`src/rtl/uart_tx_fifo.sv`:
```
// Byte FIFO feeding uart_tx: buffers bytes from uart_rx and drains them one at a
// time through the tx_start/tx_busy handshake.
`timescale 1ns/1ps
module uart_tx_fifo #(
  parameter int unsigned DEPTH = 16
) (
  input  logic                     clk_i,
  input  logic                     rst_i,
  input  logic                     wr_en_i,
  input  logic [7:0]               wr_data_i,
  input  logic                     tx_busy_i,
  output logic                     tx_start_o,
  output logic [7:0]               tx_data_o,
  output logic [$clog2(DEPTH):0]   count_o,
  output logic                     empty_o,
  output logic                     full_o,
  output logic                     overflow_o
);

  localparam int unsigned AW = $clog2(DEPTH);
  localparam int unsigned CW = AW + 1;

  typedef enum logic [1:0] {StIdle, StStart, StWaitBusy, StWaitDone} state_e;

  state_e          state_q;
  logic [7:0]      mem_q [DEPTH];
  logic [AW-1:0]   wr_ptr_q, rd_ptr_q;
  logic [CW-1:0]   count_q, count_d;
  logic            overflow_q;
  logic            tx_start_q;
  logic [7:0]      tx_data_q;
  logic            push, pop;

  assign empty_o    = (count_q == '0);
  assign full_o     = (count_q == CW'(DEPTH));
  assign count_o    = count_q;
  assign overflow_o = overflow_q;
  assign tx_start_o = tx_start_q;
  assign tx_data_o  = tx_data_q;

  // full is judged on the pre-edge count, so a write racing a pop while full is dropped
  assign push = wr_en_i && !full_o;
  assign pop  = (state_q == StIdle) && !empty_o && !tx_busy_i;

  always_comb begin
    count_d = count_q + CW'(push) - CW'(pop);
  end

  always_ff @(posedge clk_i) begin
    if (!rst_i && push) begin
      mem_q[wr_ptr_q] <= wr_data_i;
    end
  end

  always_ff @(posedge clk_i) begin
    if (rst_i) begin
      state_q    <= StIdle;
      wr_ptr_q   <= '0;
      rd_ptr_q   <= '0;
      count_q    <= '0;
      overflow_q <= 1'b0;
      tx_start_q <= 1'b0;
      tx_data_q  <= 8'h00;
    end else begin
      count_q <= count_d;
      if (push) begin
        wr_ptr_q <= wr_ptr_q + AW'(1);
      end
      if (wr_en_i && full_o) begin
        overflow_q <= 1'b1;
      end
      unique case (state_q)
        StIdle: begin
          if (pop) begin
            tx_data_q  <= mem_q[rd_ptr_q];
            tx_start_q <= 1'b1;
            rd_ptr_q   <= rd_ptr_q + AW'(1);
            state_q    <= StStart;
          end
        end
        StStart: begin
          tx_start_q <= 1'b0;
          state_q    <= StWaitBusy;
        end
        StWaitBusy: begin
          // no timeout: a uart_tx that never asserts busy is a system fault
          if (tx_busy_i) begin
            state_q <= StWaitDone;
          end
        end
        StWaitDone: begin
          if (!tx_busy_i) begin
            state_q <= StIdle;
          end
        end
        default: state_q <= StIdle;
      endcase
    end
  end

endmodule

```
`config.mk`:
```
export PLATFORM = asap7
export DESIGN_NAME = uart_tx_fifo
export DESIGN_NICKNAME = d
export VERILOG_FILES = /design/src/rtl/uart_tx_fifo.sv
export SDC_FILE = /design/constraint.sdc
export NUM_CORES = 1
export LEC_CHECK = 0
export ABC_AREA = 1
export BUFFER_PORTS_ARGS = -buffer_cell BUFx2_ASAP7_75t_R
export CAP_MARGIN = 20
export CORE_MARGIN = 1.2
export CORE_UTILIZATION = 40
export CORNER = BC
export CTS_CLUSTER_DIAMETER = 15
export CTS_CLUSTER_SIZE = 40
export DETAILED_ROUTE_END_ITERATION = 10
export GPL_TIMING_DRIVEN = 0
export PLACE_DENSITY_LB_ADDON = 0.15
export SETUP_SLACK_MARGIN = 15.0
export SLEW_MARGIN = 25
export SYNTH_ARGS = -nofsm -noshare
export SYNTH_HDL_FRONTEND = slang
export SYNTH_SLANG_ARGS = --single-unit
```
`constraint.sdc`:
```
# times in ps, capacitances in fF
create_clock -name clk_i -period 240 [get_ports clk_i]
set_input_delay 12 -clock clk_i [delete_from_list [all_inputs] [get_ports clk_i]]
set_output_delay 12 -clock clk_i [all_outputs]
set_load 10 [all_outputs]
```
Yosys cells after proc, flatten, opt, wreduce, memory -nomap -nowiden
Memories as Yosys holds them, arrays and structs flattened. A register that Yosys moved wholly into a read port is not among the register bits.
Cells that the tools add are included.
- flip-flop bits (word level): 17
- bits in latches: 0
- bits in writable memories: 128
- bits in read-only memories: 0
- output and inout port bits: 17
- logic and storage cells: 41
- memories kept: 1
- memories (memory ; depth ; width ; rd ports ; clocked after memory_dff ; wr ports ; RTL line ; text):
    mem_q ; 16 ; 8 ; 1 ; 1 ; 1 ; 26 ; logic [7:0] mem_q [DEPTH];
- $add $sub $neg: 4
- $mul: 0
- divide/modulo/power cells: 0
- order comparisons: 0
- equality and inequality tests: 7
- shift operators: 0
- mux-type cells: 8
- bitwise gates (word level): 0
- reductions and logical operators: 15
- operators with widths (operator ; count):
    4-bit by 1-bit adder with 4-bit output, second input constant ; 2
    2-bit one-hot mux with 4 select lines ; 1
    2-bit two-way mux ; 3
    2-bit != test, second input constant ; 3
    5-bit by 1-bit adder with 5-bit output ; 1
    5-bit == test, second input constant ; 1
    1-bit logical AND ; 5
    5-bit logical NOT ; 1
    5-bit by 1-bit subtractor with 5-bit output ; 1
    2-bit == test, second input constant ; 2
    1-bit logical NOT ; 4
    2-bit AND reduction ; 2
    1-bit two-way mux ; 3
    3-bit AND reduction ; 1
    2-bit by 1-bit == test with 1-bit output, second input constant ; 1
    2-bit logical NOT ; 1
    1-bit one-hot mux with 2 select lines ; 1
    2-bit nonzero test ; 1

Longest topological paths before layout
Gate-level depths: netlist (run 1).
- depth in word-level cells: 6
- gate-level depth with buffers: 12
- gate-level depth less buffers: 12

Worst setup path before layout (run 1)
No wires, ideal clock.
- kind: reg2reg
- from: register count_q[1], in the netlist count_o[1]
- to: register count_q[4], in the netlist count_o[4]
- arrival: 255.7 ps
- slack: -31.1 ps
- stages on the path, launching flop included: 13
- clock period less this slack: 271.1 ps
- path through: DFFHQNx1 > NAND2x1 > INVx1 > NAND2x1 > OAI21x1 > NAND2x1 > AO21x1 > FAx1 > INVx1 > NOR2x1 > AO32x1 > AND2x2 > NOR2x1
- word-level cells in the longest chain between the ends: 5
- ends and longest elaborated chain (item ; RTL line ; text):
    from (decl) ; 28 ; logic [CW-1:0] count_q, count_d;
    from (signal assigned) ; 65 ; count_q <= count_d;
    5-bit == test / 5-bit logical NOT (equally long branches) ; 35, 34 ;
    1-bit logical NOT, on equally long branches ; 42, 43 ;
    1-bit logical AND, on equally long branches ; 42, 43 ;
    5-bit by 1-bit adder with 5-bit output / 1-bit logical AND (equally long branches) ; 46, 43 ;
    5-bit by 1-bit subtractor with 5-bit output * ; 46 ; count_d = count_q + CW'(push) - CW'(pop);
Every way passes the cells marked *; elsewhere a longest branch is shown, timed or not.
A chain may end at the register's enable or synchronous reset.

Final worst setup path (run 1)
Same ends and word-level chain as after synthesis.

==> results of run 1 <==
[registers in the layout, summed over array words and instances, names as in the netlist]
signal      count
overflow_o      1
count_o         5
mem_q         128
state_q         2
rd_ptr_q        4
tx_start_o      1
wr_ptr_q        4
tx_data_o       8
[Yosys cell counts]
master | number | area share
NOR2x1_ASAP7_75t_R | 215 | 0.16
AOI21x1_ASAP7_75t_R | 183 | 0.19
DFFHQNx1_ASAP7_75t_R | 153 | 0.39
INVx1_ASAP7_75t_R | 81 | 0.031
AO21x1_ASAP7_75t_R | 52 | 0.040
BUFx2_ASAP7_75t_R | 41 | 0.026
OA21x2_ASAP7_75t_R | 32 | 0.028
OAI21x1_ASAP7_75t_R | 26 | 0.026
BUFx6f_ASAP7_75t_R | 19 | 0.024
NAND2x2_ASAP7_75t_R | 14 | 0.018
NAND2x1_ASAP7_75t_R | 13 | 0.0099
OR3x1_ASAP7_75t_R | 8 | 0.0061
AND2x2_ASAP7_75t_R | 7 | 0.0053
AOI221x1_ASAP7_75t_R | 6 | 0.011
AND3x1_ASAP7_75t_R | 5 | 0.0038
NAND3x2_ASAP7_75t_R | 4 | 0.010
OAI22x1_ASAP7_75t_R | 4 | 0.0051
BUFx3_ASAP7_75t_R | 3 | 0.0023
AND3x4_ASAP7_75t_R | 2 | 0.0035
NAND3x1_ASAP7_75t_R | 2 | 0.0028
OA211x2_ASAP7_75t_R | 2 | 0.0020
AND4x1_ASAP7_75t_R | 1 | 0.00089
AO32x1_ASAP7_75t_R | 1 | 0.0010
FAx1_ASAP7_75t_R | 1 | 0.0018
INVx2_ASAP7_75t_R | 1 | 0.00051
INVx5_ASAP7_75t_R | 1 | 0.00089
NOR2x2_ASAP7_75t_R | 1 | 0.0013
OR2x2_ASAP7_75t_R | 1 | 0.00076
XOR2x2_ASAP7_75t_R | 1 | 0.0014
[cells in the final DEF (no fill, tap or decap), types with 2 or more instances in the layout]
cell type             count
NOR2x1_ASAP7_75t_R      203
AOI21x1_ASAP7_75t_R     183
DFFHQNx1_ASAP7_75t_R    150
BUFx2_ASAP7_75t_R        90
INVx1_ASAP7_75t_R        80
BUFx3_ASAP7_75t_R        72
AO21x1_ASAP7_75t_R       51
OA21x2_ASAP7_75t_R       32
BUFx6f_ASAP7_75t_R       27
OAI21x1_ASAP7_75t_R      26
NAND2x2_ASAP7_75t_R      16
BUFx10_ASAP7_75t_R       16
NOR2x2_ASAP7_75t_R       13
NAND2x1_ASAP7_75t_R      11
OR3x1_ASAP7_75t_R         8
INVx3_ASAP7_75t_R         6
AND2x2_ASAP7_75t_R        6
AOI221x1_ASAP7_75t_R      6
AND3x1_ASAP7_75t_R        5
NAND3x2_ASAP7_75t_R       4
OAI22x1_ASAP7_75t_R       4
INVx5_ASAP7_75t_R         3
BUFx12f_ASAP7_75t_R       3
DFFHQNx2_ASAP7_75t_R      3
NAND3x1_ASAP7_75t_R       2
AND3x4_ASAP7_75t_R        2
OA211x2_ASAP7_75t_R       2
BUFx24_ASAP7_75t_R        2
INVx6_ASAP7_75t_R         2
BUFx4f_ASAP7_75t_R        2
[layer usage]
metal,routed length (um),vias up
M3,1390,221
M1,-,3144
M5,34,0
M7,0,-
M2,1160,4335
M6,0,0
M4,134,32
[power breakdown]
part | leakage, nW | internal (mW) | total [mW] | switching [mW]
registers | 21.5 | 1.26 | 1.40 | 0.136
logic | 67.1 | 0.595 | 1.50 | 0.901
clock network | 5.22 | 0.579 | 1.01 | 0.427
total | 93.8 | 2.43 | 3.90 | 1.46
[metrics by stage]
stage | hold WS (ps) | cell area (um^2) | cells | worst slack [ps]
final | 1.43 | 137 | 1165 | 8.39
after global routing | 0.412 | 137 | 1165 | -0.430
after CTS | 0.539 | 129 | 1097 | 7.04
after detailed placement | 35.7 | 120 | 1024 | -42.6
after global placement | 35.2 | 120 | 1024 | -41.7
after floorplan | 16.8 | 115 | 880 | -23.3
[path summary, 6_finish.rpt]
check                    startpoint                endpoint  depth (start not counted)
min reg2reg  mem_q[13][6]$_DFFE_PP_  mem_q[13][6]$_DFFE_PP_                          1
max           count_o[1]$_SDFF_PP0_   count_o[4]$_SDFF_PP0_                         12
min                    wr_data_i[0]   mem_q[0][0]$_DFFE_PP_                          5
max reg2reg   count_o[1]$_SDFF_PP0_   count_o[4]$_SDFF_PP0_                         12
[cell type report]
cell class              count  area share
multi-input cells         581       0.449
flip-flops and latches    153       0.326
repair buffers            129      0.0817
plain buffers              63      0.0466
clock buffers              22      0.0344
inverters                  83      0.0272
well taps                 124      0.0264
clock inverters            10     0.00819
[logic make-up after synthesis]
logic type,Yosys count,synth area share
AOI/OAI and AO/OA,306,0.299
xor gates and xnor gates,1,0.00139
adders and majority gates,1,0.00177
and+or+nand+nor,273,0.226
buffers and inverters,146,0.0845
DFF,153,0.388
[repair_timing]
item	in CTS	in global routing
pin swaps	8	34
endpoints found under the hold margin	85	1
endpoints found under the setup margin	112	15
resized for setup	6	25
gates cloned	0	3
hold buffers	31	1
setup buffers	10	64
[critical path: cells and delay by family (launching register included)]
family | cells | cell delay, ps
AOI/OAI and AO/OA | 3 | 59
adders and majority gates | 1 | 13
buffers and inverters | 2 | 25
DFF | 1 | 47
and+or+nand+nor | 6 | 77
==> key figures, run 1 <==
CTS
  – Post-CTS clock slew at the launch and capture registers of the worst setup and hold paths: between 10 and 15 ps
  – Worst-skew pair later-pin latency: about 64 ps
  – Number of H-tree levels: 4
  – Buffers from clock root to sink, at most: 2
  – Total CTS buffers: 17
  – TritonCTS clock tree: done
  – Clk Tree Root Cell: BUFx4_ASAP7_75t_R
  – Clock Sinks: ~150

Global routing
  – Global routing M3 resource utilization: 0.184
  – Fraction of M2 tracks used by global routing: 0.210
  – M4 Track Usage GR: 0.0211
  – Global-route total usage across every layer: 0.0892
  – Maximum number of pins on one net before global-route repair: 17
  – Number of global-route vias before repair: between 6000 and 7000
  – Total grt overflow: 0
  – Layer with the highest usage after global routing: M2
  – Global-route wire length before repair: just under 4000 um

Layout
  – Area growth from synthesis to final layout: 19.1%
  – Share of cells above drive strength 1: 0.297
  – Number of nets in the layout: 1041
  – Antenna fix cells: 0
  – Footprint of the multi-input gates: 61.6 um^2
  – Util after Layout: 0.484
  – Area taken by flip-flops and latches: roughly 45 um^2
  – Filler Cells Inserted: 1470

Floorplan
  – Starting Density: 0.407
  – Io pins: 29
  – Area of the core region: 283 um^2
  – Die width: a little under 20 um
  – Die Area: about 370 um^2
  – Standard-cell row count: slightly above 60
  – Die extent in y: around 19 um

Setup path
  – Reg2reg setup slack: ~8.4 ps
  – Largest fanout of any net on the critical path: 3
  – Slowest stage cell on the critical path: DFFHQNx2_ASAP7_75t_R
  – Endpoint arrival time on the critical path: 289 ps
  – Nature of the critical path startpoint: flop
  – Required time of the critical path: between 200 and 300 ps
  – Cells along the critical path: NAND2x2 > INVx2 > NAND2x2 > OAI21x1 > NAND2x1 > AO21x2 > FAx1 > INVx1 > NOR2x1 > AO32x1 > AND2x2 > NOR2x1
  – Nature of the critical path endpoint: flop
  – Largest stage delay on the critical path: around 47 ps
  – Kind of critical path: flop to flop

Yosys
  – Synth Cell Area: roughly 120 um^2
  – Proportion of synthesized chip area in sequential cells: 0.388
  – Average instance area after synthesis: approximately 0.13 um^2
  – Net count after synthesis: approximately 890
  – Netlist cell types: 29
  – Number of synthesized register bits: roughly 150
  – Warning count from the yosys run: 1
  – Synthesized netlist cell count: a little under 900

Power
  – Total leakage power: roughly 94 nW
  – Total chip power: between 3 and 4 mW
  – Peak ir drop on the vdd network: 7.09 mV
  – P per Cell Area: 28500 nW/um^2

Outcome
  – Result of the run: complete, no violations

Timing
  – Tmin final: about 230 ps
  – Final worst clock skew: 4.77 ps
  – Post-route fraction of the period consumed by the critical path: 0.965
  – Worst relative slew slack: 0.739
  – Count of pins over their slew limit: 0
  – Hold Vio Cnt, Final: 0
  – RSZ-0062 raised after global routing: yes
  – Slew of the pin with the lowest slew margin: roughly 84 ps
  – Max Fclk: between 4 and 5 GHz
  – Final TNS setup: 0 ps
  – Total of endpoints with negative setup slack in the final report: 0

Detailed routing
  – Post-DR vias/cell: 6.64
  – WL final: about 2700 um
  – Number of nets still failing antenna checks after routing: 0
  – Drt first pass iters: 4
  – Starting DRT DRC Count: roughly 100
  – DRC: 0
  – Total number of vias: just under 8000
  – Routed len/inst: 2.33 um

Placement
  – Final estimated routing congestion in global placement: between 0.5 and 0.6
  – Half-perimeter wire length of the detailed placement result: 1920 um
  – Count of buffers from port buffering: 20

Job
  – Max-cap violations: 0

Worst hold path
  – Worst min-delay path category: primary input to flop
(Power assumes the default switching activity.)
==> run 2, diff against run 1 <==
Settings changed: CORE_MARGIN 1.2 to not set.
==> run 2 against run 1 <==
- sequential share of layout area down 0.093 points
- total power up 7.6%
- clock power up 27%
- critical path depth unchanged
- hold slack worse by 0.48 ps
- first-iteration DRC count up 45%
- core utilization up 0.14 points
- via count up 1.6%
- combinational power about the same
- flip-flop and latch count unchanged
- clock skew up 0.40 ps
- setup slack better by 1.4 ps
- largest power group unchanged
- highest routed layer unchanged
==> key figures, run 2 (same netlist as run 1, synthesis figures left out) <==
Floorplan
  – Die extent in y: 19.0 um (-2.1%)
  – Die Area: 359 um^2 (-4.1%)
  – Die width: 19.0 um (-2.1%)
  – Standard-cell row count: 62 (unchanged)
  – Starting Density: 0.407 (unchanged)
  – Area of the core region: 283 um^2 (unchanged)
  – Io pins: 29 (unchanged)

Setup path
  – Register-to-Register Path Depth: 12 (unchanged)
  – Endpoint arrival time on the critical path: 288 ps (about the same)
  – Largest fanout of any net on the critical path: 3 (unchanged)
  – Capture instance of the worst register-to-register path: count_o[4]$_SDFF_PP0_
  – Launch point of the worst reg-to-reg path: count_o[0]$_SDFF_PP0_
  – Nature of the critical path endpoint: flop
  – Required time of the critical path: 297 ps (about the same)
  – Nature of the critical path startpoint: flop
  – Kind of critical path: flop to flop
  – Reg2reg setup slack: 10 ps (about the same)

Timing
  – Hold Vio Cnt, Final: 0 (unchanged)
  – Tmin final: 230 ps (-1.39 ps)
  – Final worst clock skew: 5.17 ps (+0.399 ps)
  – Max Fclk: 4.34 GHz (+0.60%)
  – Post-route fraction of the period consumed by the critical path: 0.959 (-0.00577)
  – Worst setup margin: 9.78 ps (+1.39 ps)
  – Count of pins over their slew limit: 0 (unchanged)
  – Worst hold slack: 0.947 ps (-0.482 ps)
  – Total of endpoints with negative setup slack in the final report: 0 (unchanged)
  – RSZ-0062 raised after global routing: yes
  – Worst relative slew slack: 0.746 (+0.00777)
  – Slew of the pin with the lowest slew margin: 81.1 ps (-2.49 ps)

Detailed routing
  – M4 wirelength from detailed routing: 166 um (+24%)
  – Number of nets still failing antenna checks after routing: 0 (unchanged)
  – DRC: 0 (unchanged)
  – Starting DRT DRC Count: 146 (+45%)
  – Total number of vias: 7858 (+1.6%)
  – M3 Wirelength: 1370 um (-1.1%)
  – Post-DR vias/cell: 6.79 (+2.3%)
  – WL final: 2730 um (+0.70%)
  – Routed len/inst: 2.36 um (+1.4%)
  – Uppermost routed layer: M5
  – Drt first pass iters: 3 (-1)
  – Routed M2 length: 1160 um (+0.61%)

Placement
  – Final estimated routing congestion in global placement: 0.562 (+0.55%)
  – Count of buffers from port buffering: 20 (unchanged)
  – Half-perimeter wire length of the detailed placement result: 1900 um (-1.1%)
  – DP Worst Slack: -42.7 ps (-0.0927 ps)
  – Area after DPL: 120 um^2 (unchanged)

Worst hold path
  – Worst min-delay path category: primary input to flop
  – Hold worst-path end: overflow_o$_SDFFE_PP0P_
  – Hold_sp: wr_en_i
  – Number of instances on the worst hold path: 5 (unchanged)

CTS
  – Worst-skew pair later-pin latency: 65 ps (about the same)
  – Number of H-tree levels: 4 (unchanged)
  – Post-CTS clock slew at the launch and capture registers of the worst setup and hold paths: 14 ps (about the same)
  – TritonCTS clock tree: done
  – Buffers from clock root to sink, at most: 2 (unchanged)
  – Total CTS buffers: 17 (unchanged)
  – Clk Tree Root Cell: BUFx4_ASAP7_75t_R
  – Clock Sinks: 153 (unchanged)

Outcome
  – Result of the run: complete, no violations

Power
  – Total net switching power: 1.45 mW (-0.84%)
  – Internal Dissipation: 2.74 mW (+13%)
  – Total chip power: 4.20 mW (+7.6%)
  – Sw Ratio: 0.346 (-0.0296)
  – Peak ir drop on the vdd network: 6.87 mV (-3.1%)
  – Total leakage power: 92.8 nW (-1.1%)
  – Relative contribution of combinational cells to total power: 0.362 (-0.022)
  – Part of the total power dissipated in the clock network: 0.305 (+0.047)
  – Portion of total power attributed to sequential cells: 0.333 (-0.025)
  – P per Cell Area: 30500 nW/um^2 (+7.3%)

Layout
  – Antenna fix cells: 0 (unchanged)
  – Max FFs per register: 128 (unchanged)
  – Share of cells above drive strength 1: 0.289 (-0.00738)
  – Util after Layout: 0.486 (+0.00139)
  – Area growth from synthesis to final layout: 19.4%
  – Highest-count cells in the layout ignoring fill and taps: NOR2x1_ASAP7_75t_R, AOI21x1_ASAP7_75t_R, DFFHQNx1_ASAP7_75t_R, BUFx2_ASAP7_75t_R, INVx1_ASAP7_75t_R
  – Number of nets in the layout: 1033 (-0.77%)
  – Final Instance Area: 137 um^2 (+0.29%)
  – Register with the most flip-flops: mem_q
  – Most common cell after layout, fill and taps aside: NOR2x1_ASAP7_75t_R

Global routing
  – Total grt overflow: 0 (unchanged)
  – Global-route wire length before repair: 3950 um (-0.25%)
  – Global-route total usage across every layer: 0.0916 (+0.00237)
  – Maximum number of pins on one net before global-route repair: 17 (unchanged)
  – Number of global-route vias before repair: 6873 (-1.2%)

Job
  – Max-cap violations: 0 (unchanged)
run 2: changes by cell type in the layout (fill, tap and decap cells not counted), moves of 2 or more:
cell	before	now
BUFx12_ASAP7_75t_R	1	6
BUFx2_ASAP7_75t_R	90	98
BUFx24_ASAP7_75t_R	2	5
BUFx3_ASAP7_75t_R	72	57
BUFx4f_ASAP7_75t_R	2	4
BUFx6f_ASAP7_75t_R	27	25
INVx3_ASAP7_75t_R	6	1
INVx6_ASAP7_75t_R	2	0
NOR2x1_ASAP7_75t_R	203	205
NOR2x2_ASAP7_75t_R	13	11
run 2: metrics by stage:
step	instances	TNS (ps)
after floorplan	880	-23.3
after global placement	1024	-57.5
after detailed placement	1024	-58.2
after CTS	1102	0
after global routing	1157	0
final	1157	0
run 2: power by group through the flow:
stage                     clock (mW)  combinational (mW)  sequential [mW]
after floorplan                    0                1.18             1.42
after global routing            1.31                1.58             1.41
final                           1.28                1.52             1.40
after global placement             0                1.39             1.43
after detailed placement           0                1.39             1.43
after CTS                       1.28                1.48             1.40
run 2: layout make-up:
type / instances / area, um^2
plain buffers: 63 / 6.27
clock buffers: 31 / 7.30
clock inverters: 1 / 0.102
fillers: 1501 / 146
inverters: 83 / 3.73
multi-input cells: 581 / 61.5
flip-flops and latches: 153 / 44.7
well taps: 124 / 3.62
repair buffers: 121 / 10.2
run 2: repair_timing:
action | 4_1_cts | 5_1_grt
endpoints found under the hold margin | 85 | 7
setup buffers | 19 | 41
setup endpoints to repair | 99 | 95
pin swaps | 12 | 24
cloned | 0 | 8
resized for setup | 6 | 19
hold buffers | 27 | 6
run 2: how the worst max path moves through the flow:
stage                                from                     to  slack, ps
finish              count_o[0]$_SDFF_PP0_  count_o[4]$_SDFF_PP0_         10
global route        count_o[2]$_SDFF_PP0_  count_o[4]$_SDFF_PP0_          2
CTS                 count_o[3]$_SDFF_PP0_  count_o[4]$_SDFF_PP0_          8
detailed placement  count_o[1]$_SDFF_PP0_  count_o[4]$_SDFF_PP0_        -43
global placement    count_o[1]$_SDFF_PP0_  count_o[4]$_SDFF_PP0_        -42
floorplan           count_o[1]$_SDFF_PP0_  count_o[4]$_SDFF_PP0_        -23
run 2: metal layers:
layer  track usage  up-vias
M5          0.0150        0
M3           0.187      282
M4          0.0225       32
M1               -     3128
M6               0        0
M7               0        -
M2           0.219     4416
run 2: worst max-delay path, cell delays in order, from the launching register on:
cell and delay (ps):
DFFHQNx2_ASAP7_75t_R 46, NAND2x2_ASAP7_75t_R 14, INVx2_ASAP7_75t_R 9, NAND2x2_ASAP7_75t_R 12, OAI21x1_ASAP7_75t_R 13, NAND2x1_ASAP7_75t_R 15
AO21x2_ASAP7_75t_R 19, FAx1_ASAP7_75t_R 13, INVx1_ASAP7_75t_R 15, NOR2x1_ASAP7_75t_R 13, AO32x1_ASAP7_75t_R 27, AND2x2_ASAP7_75t_R 17
NOR2x1_ASAP7_75t_R 8
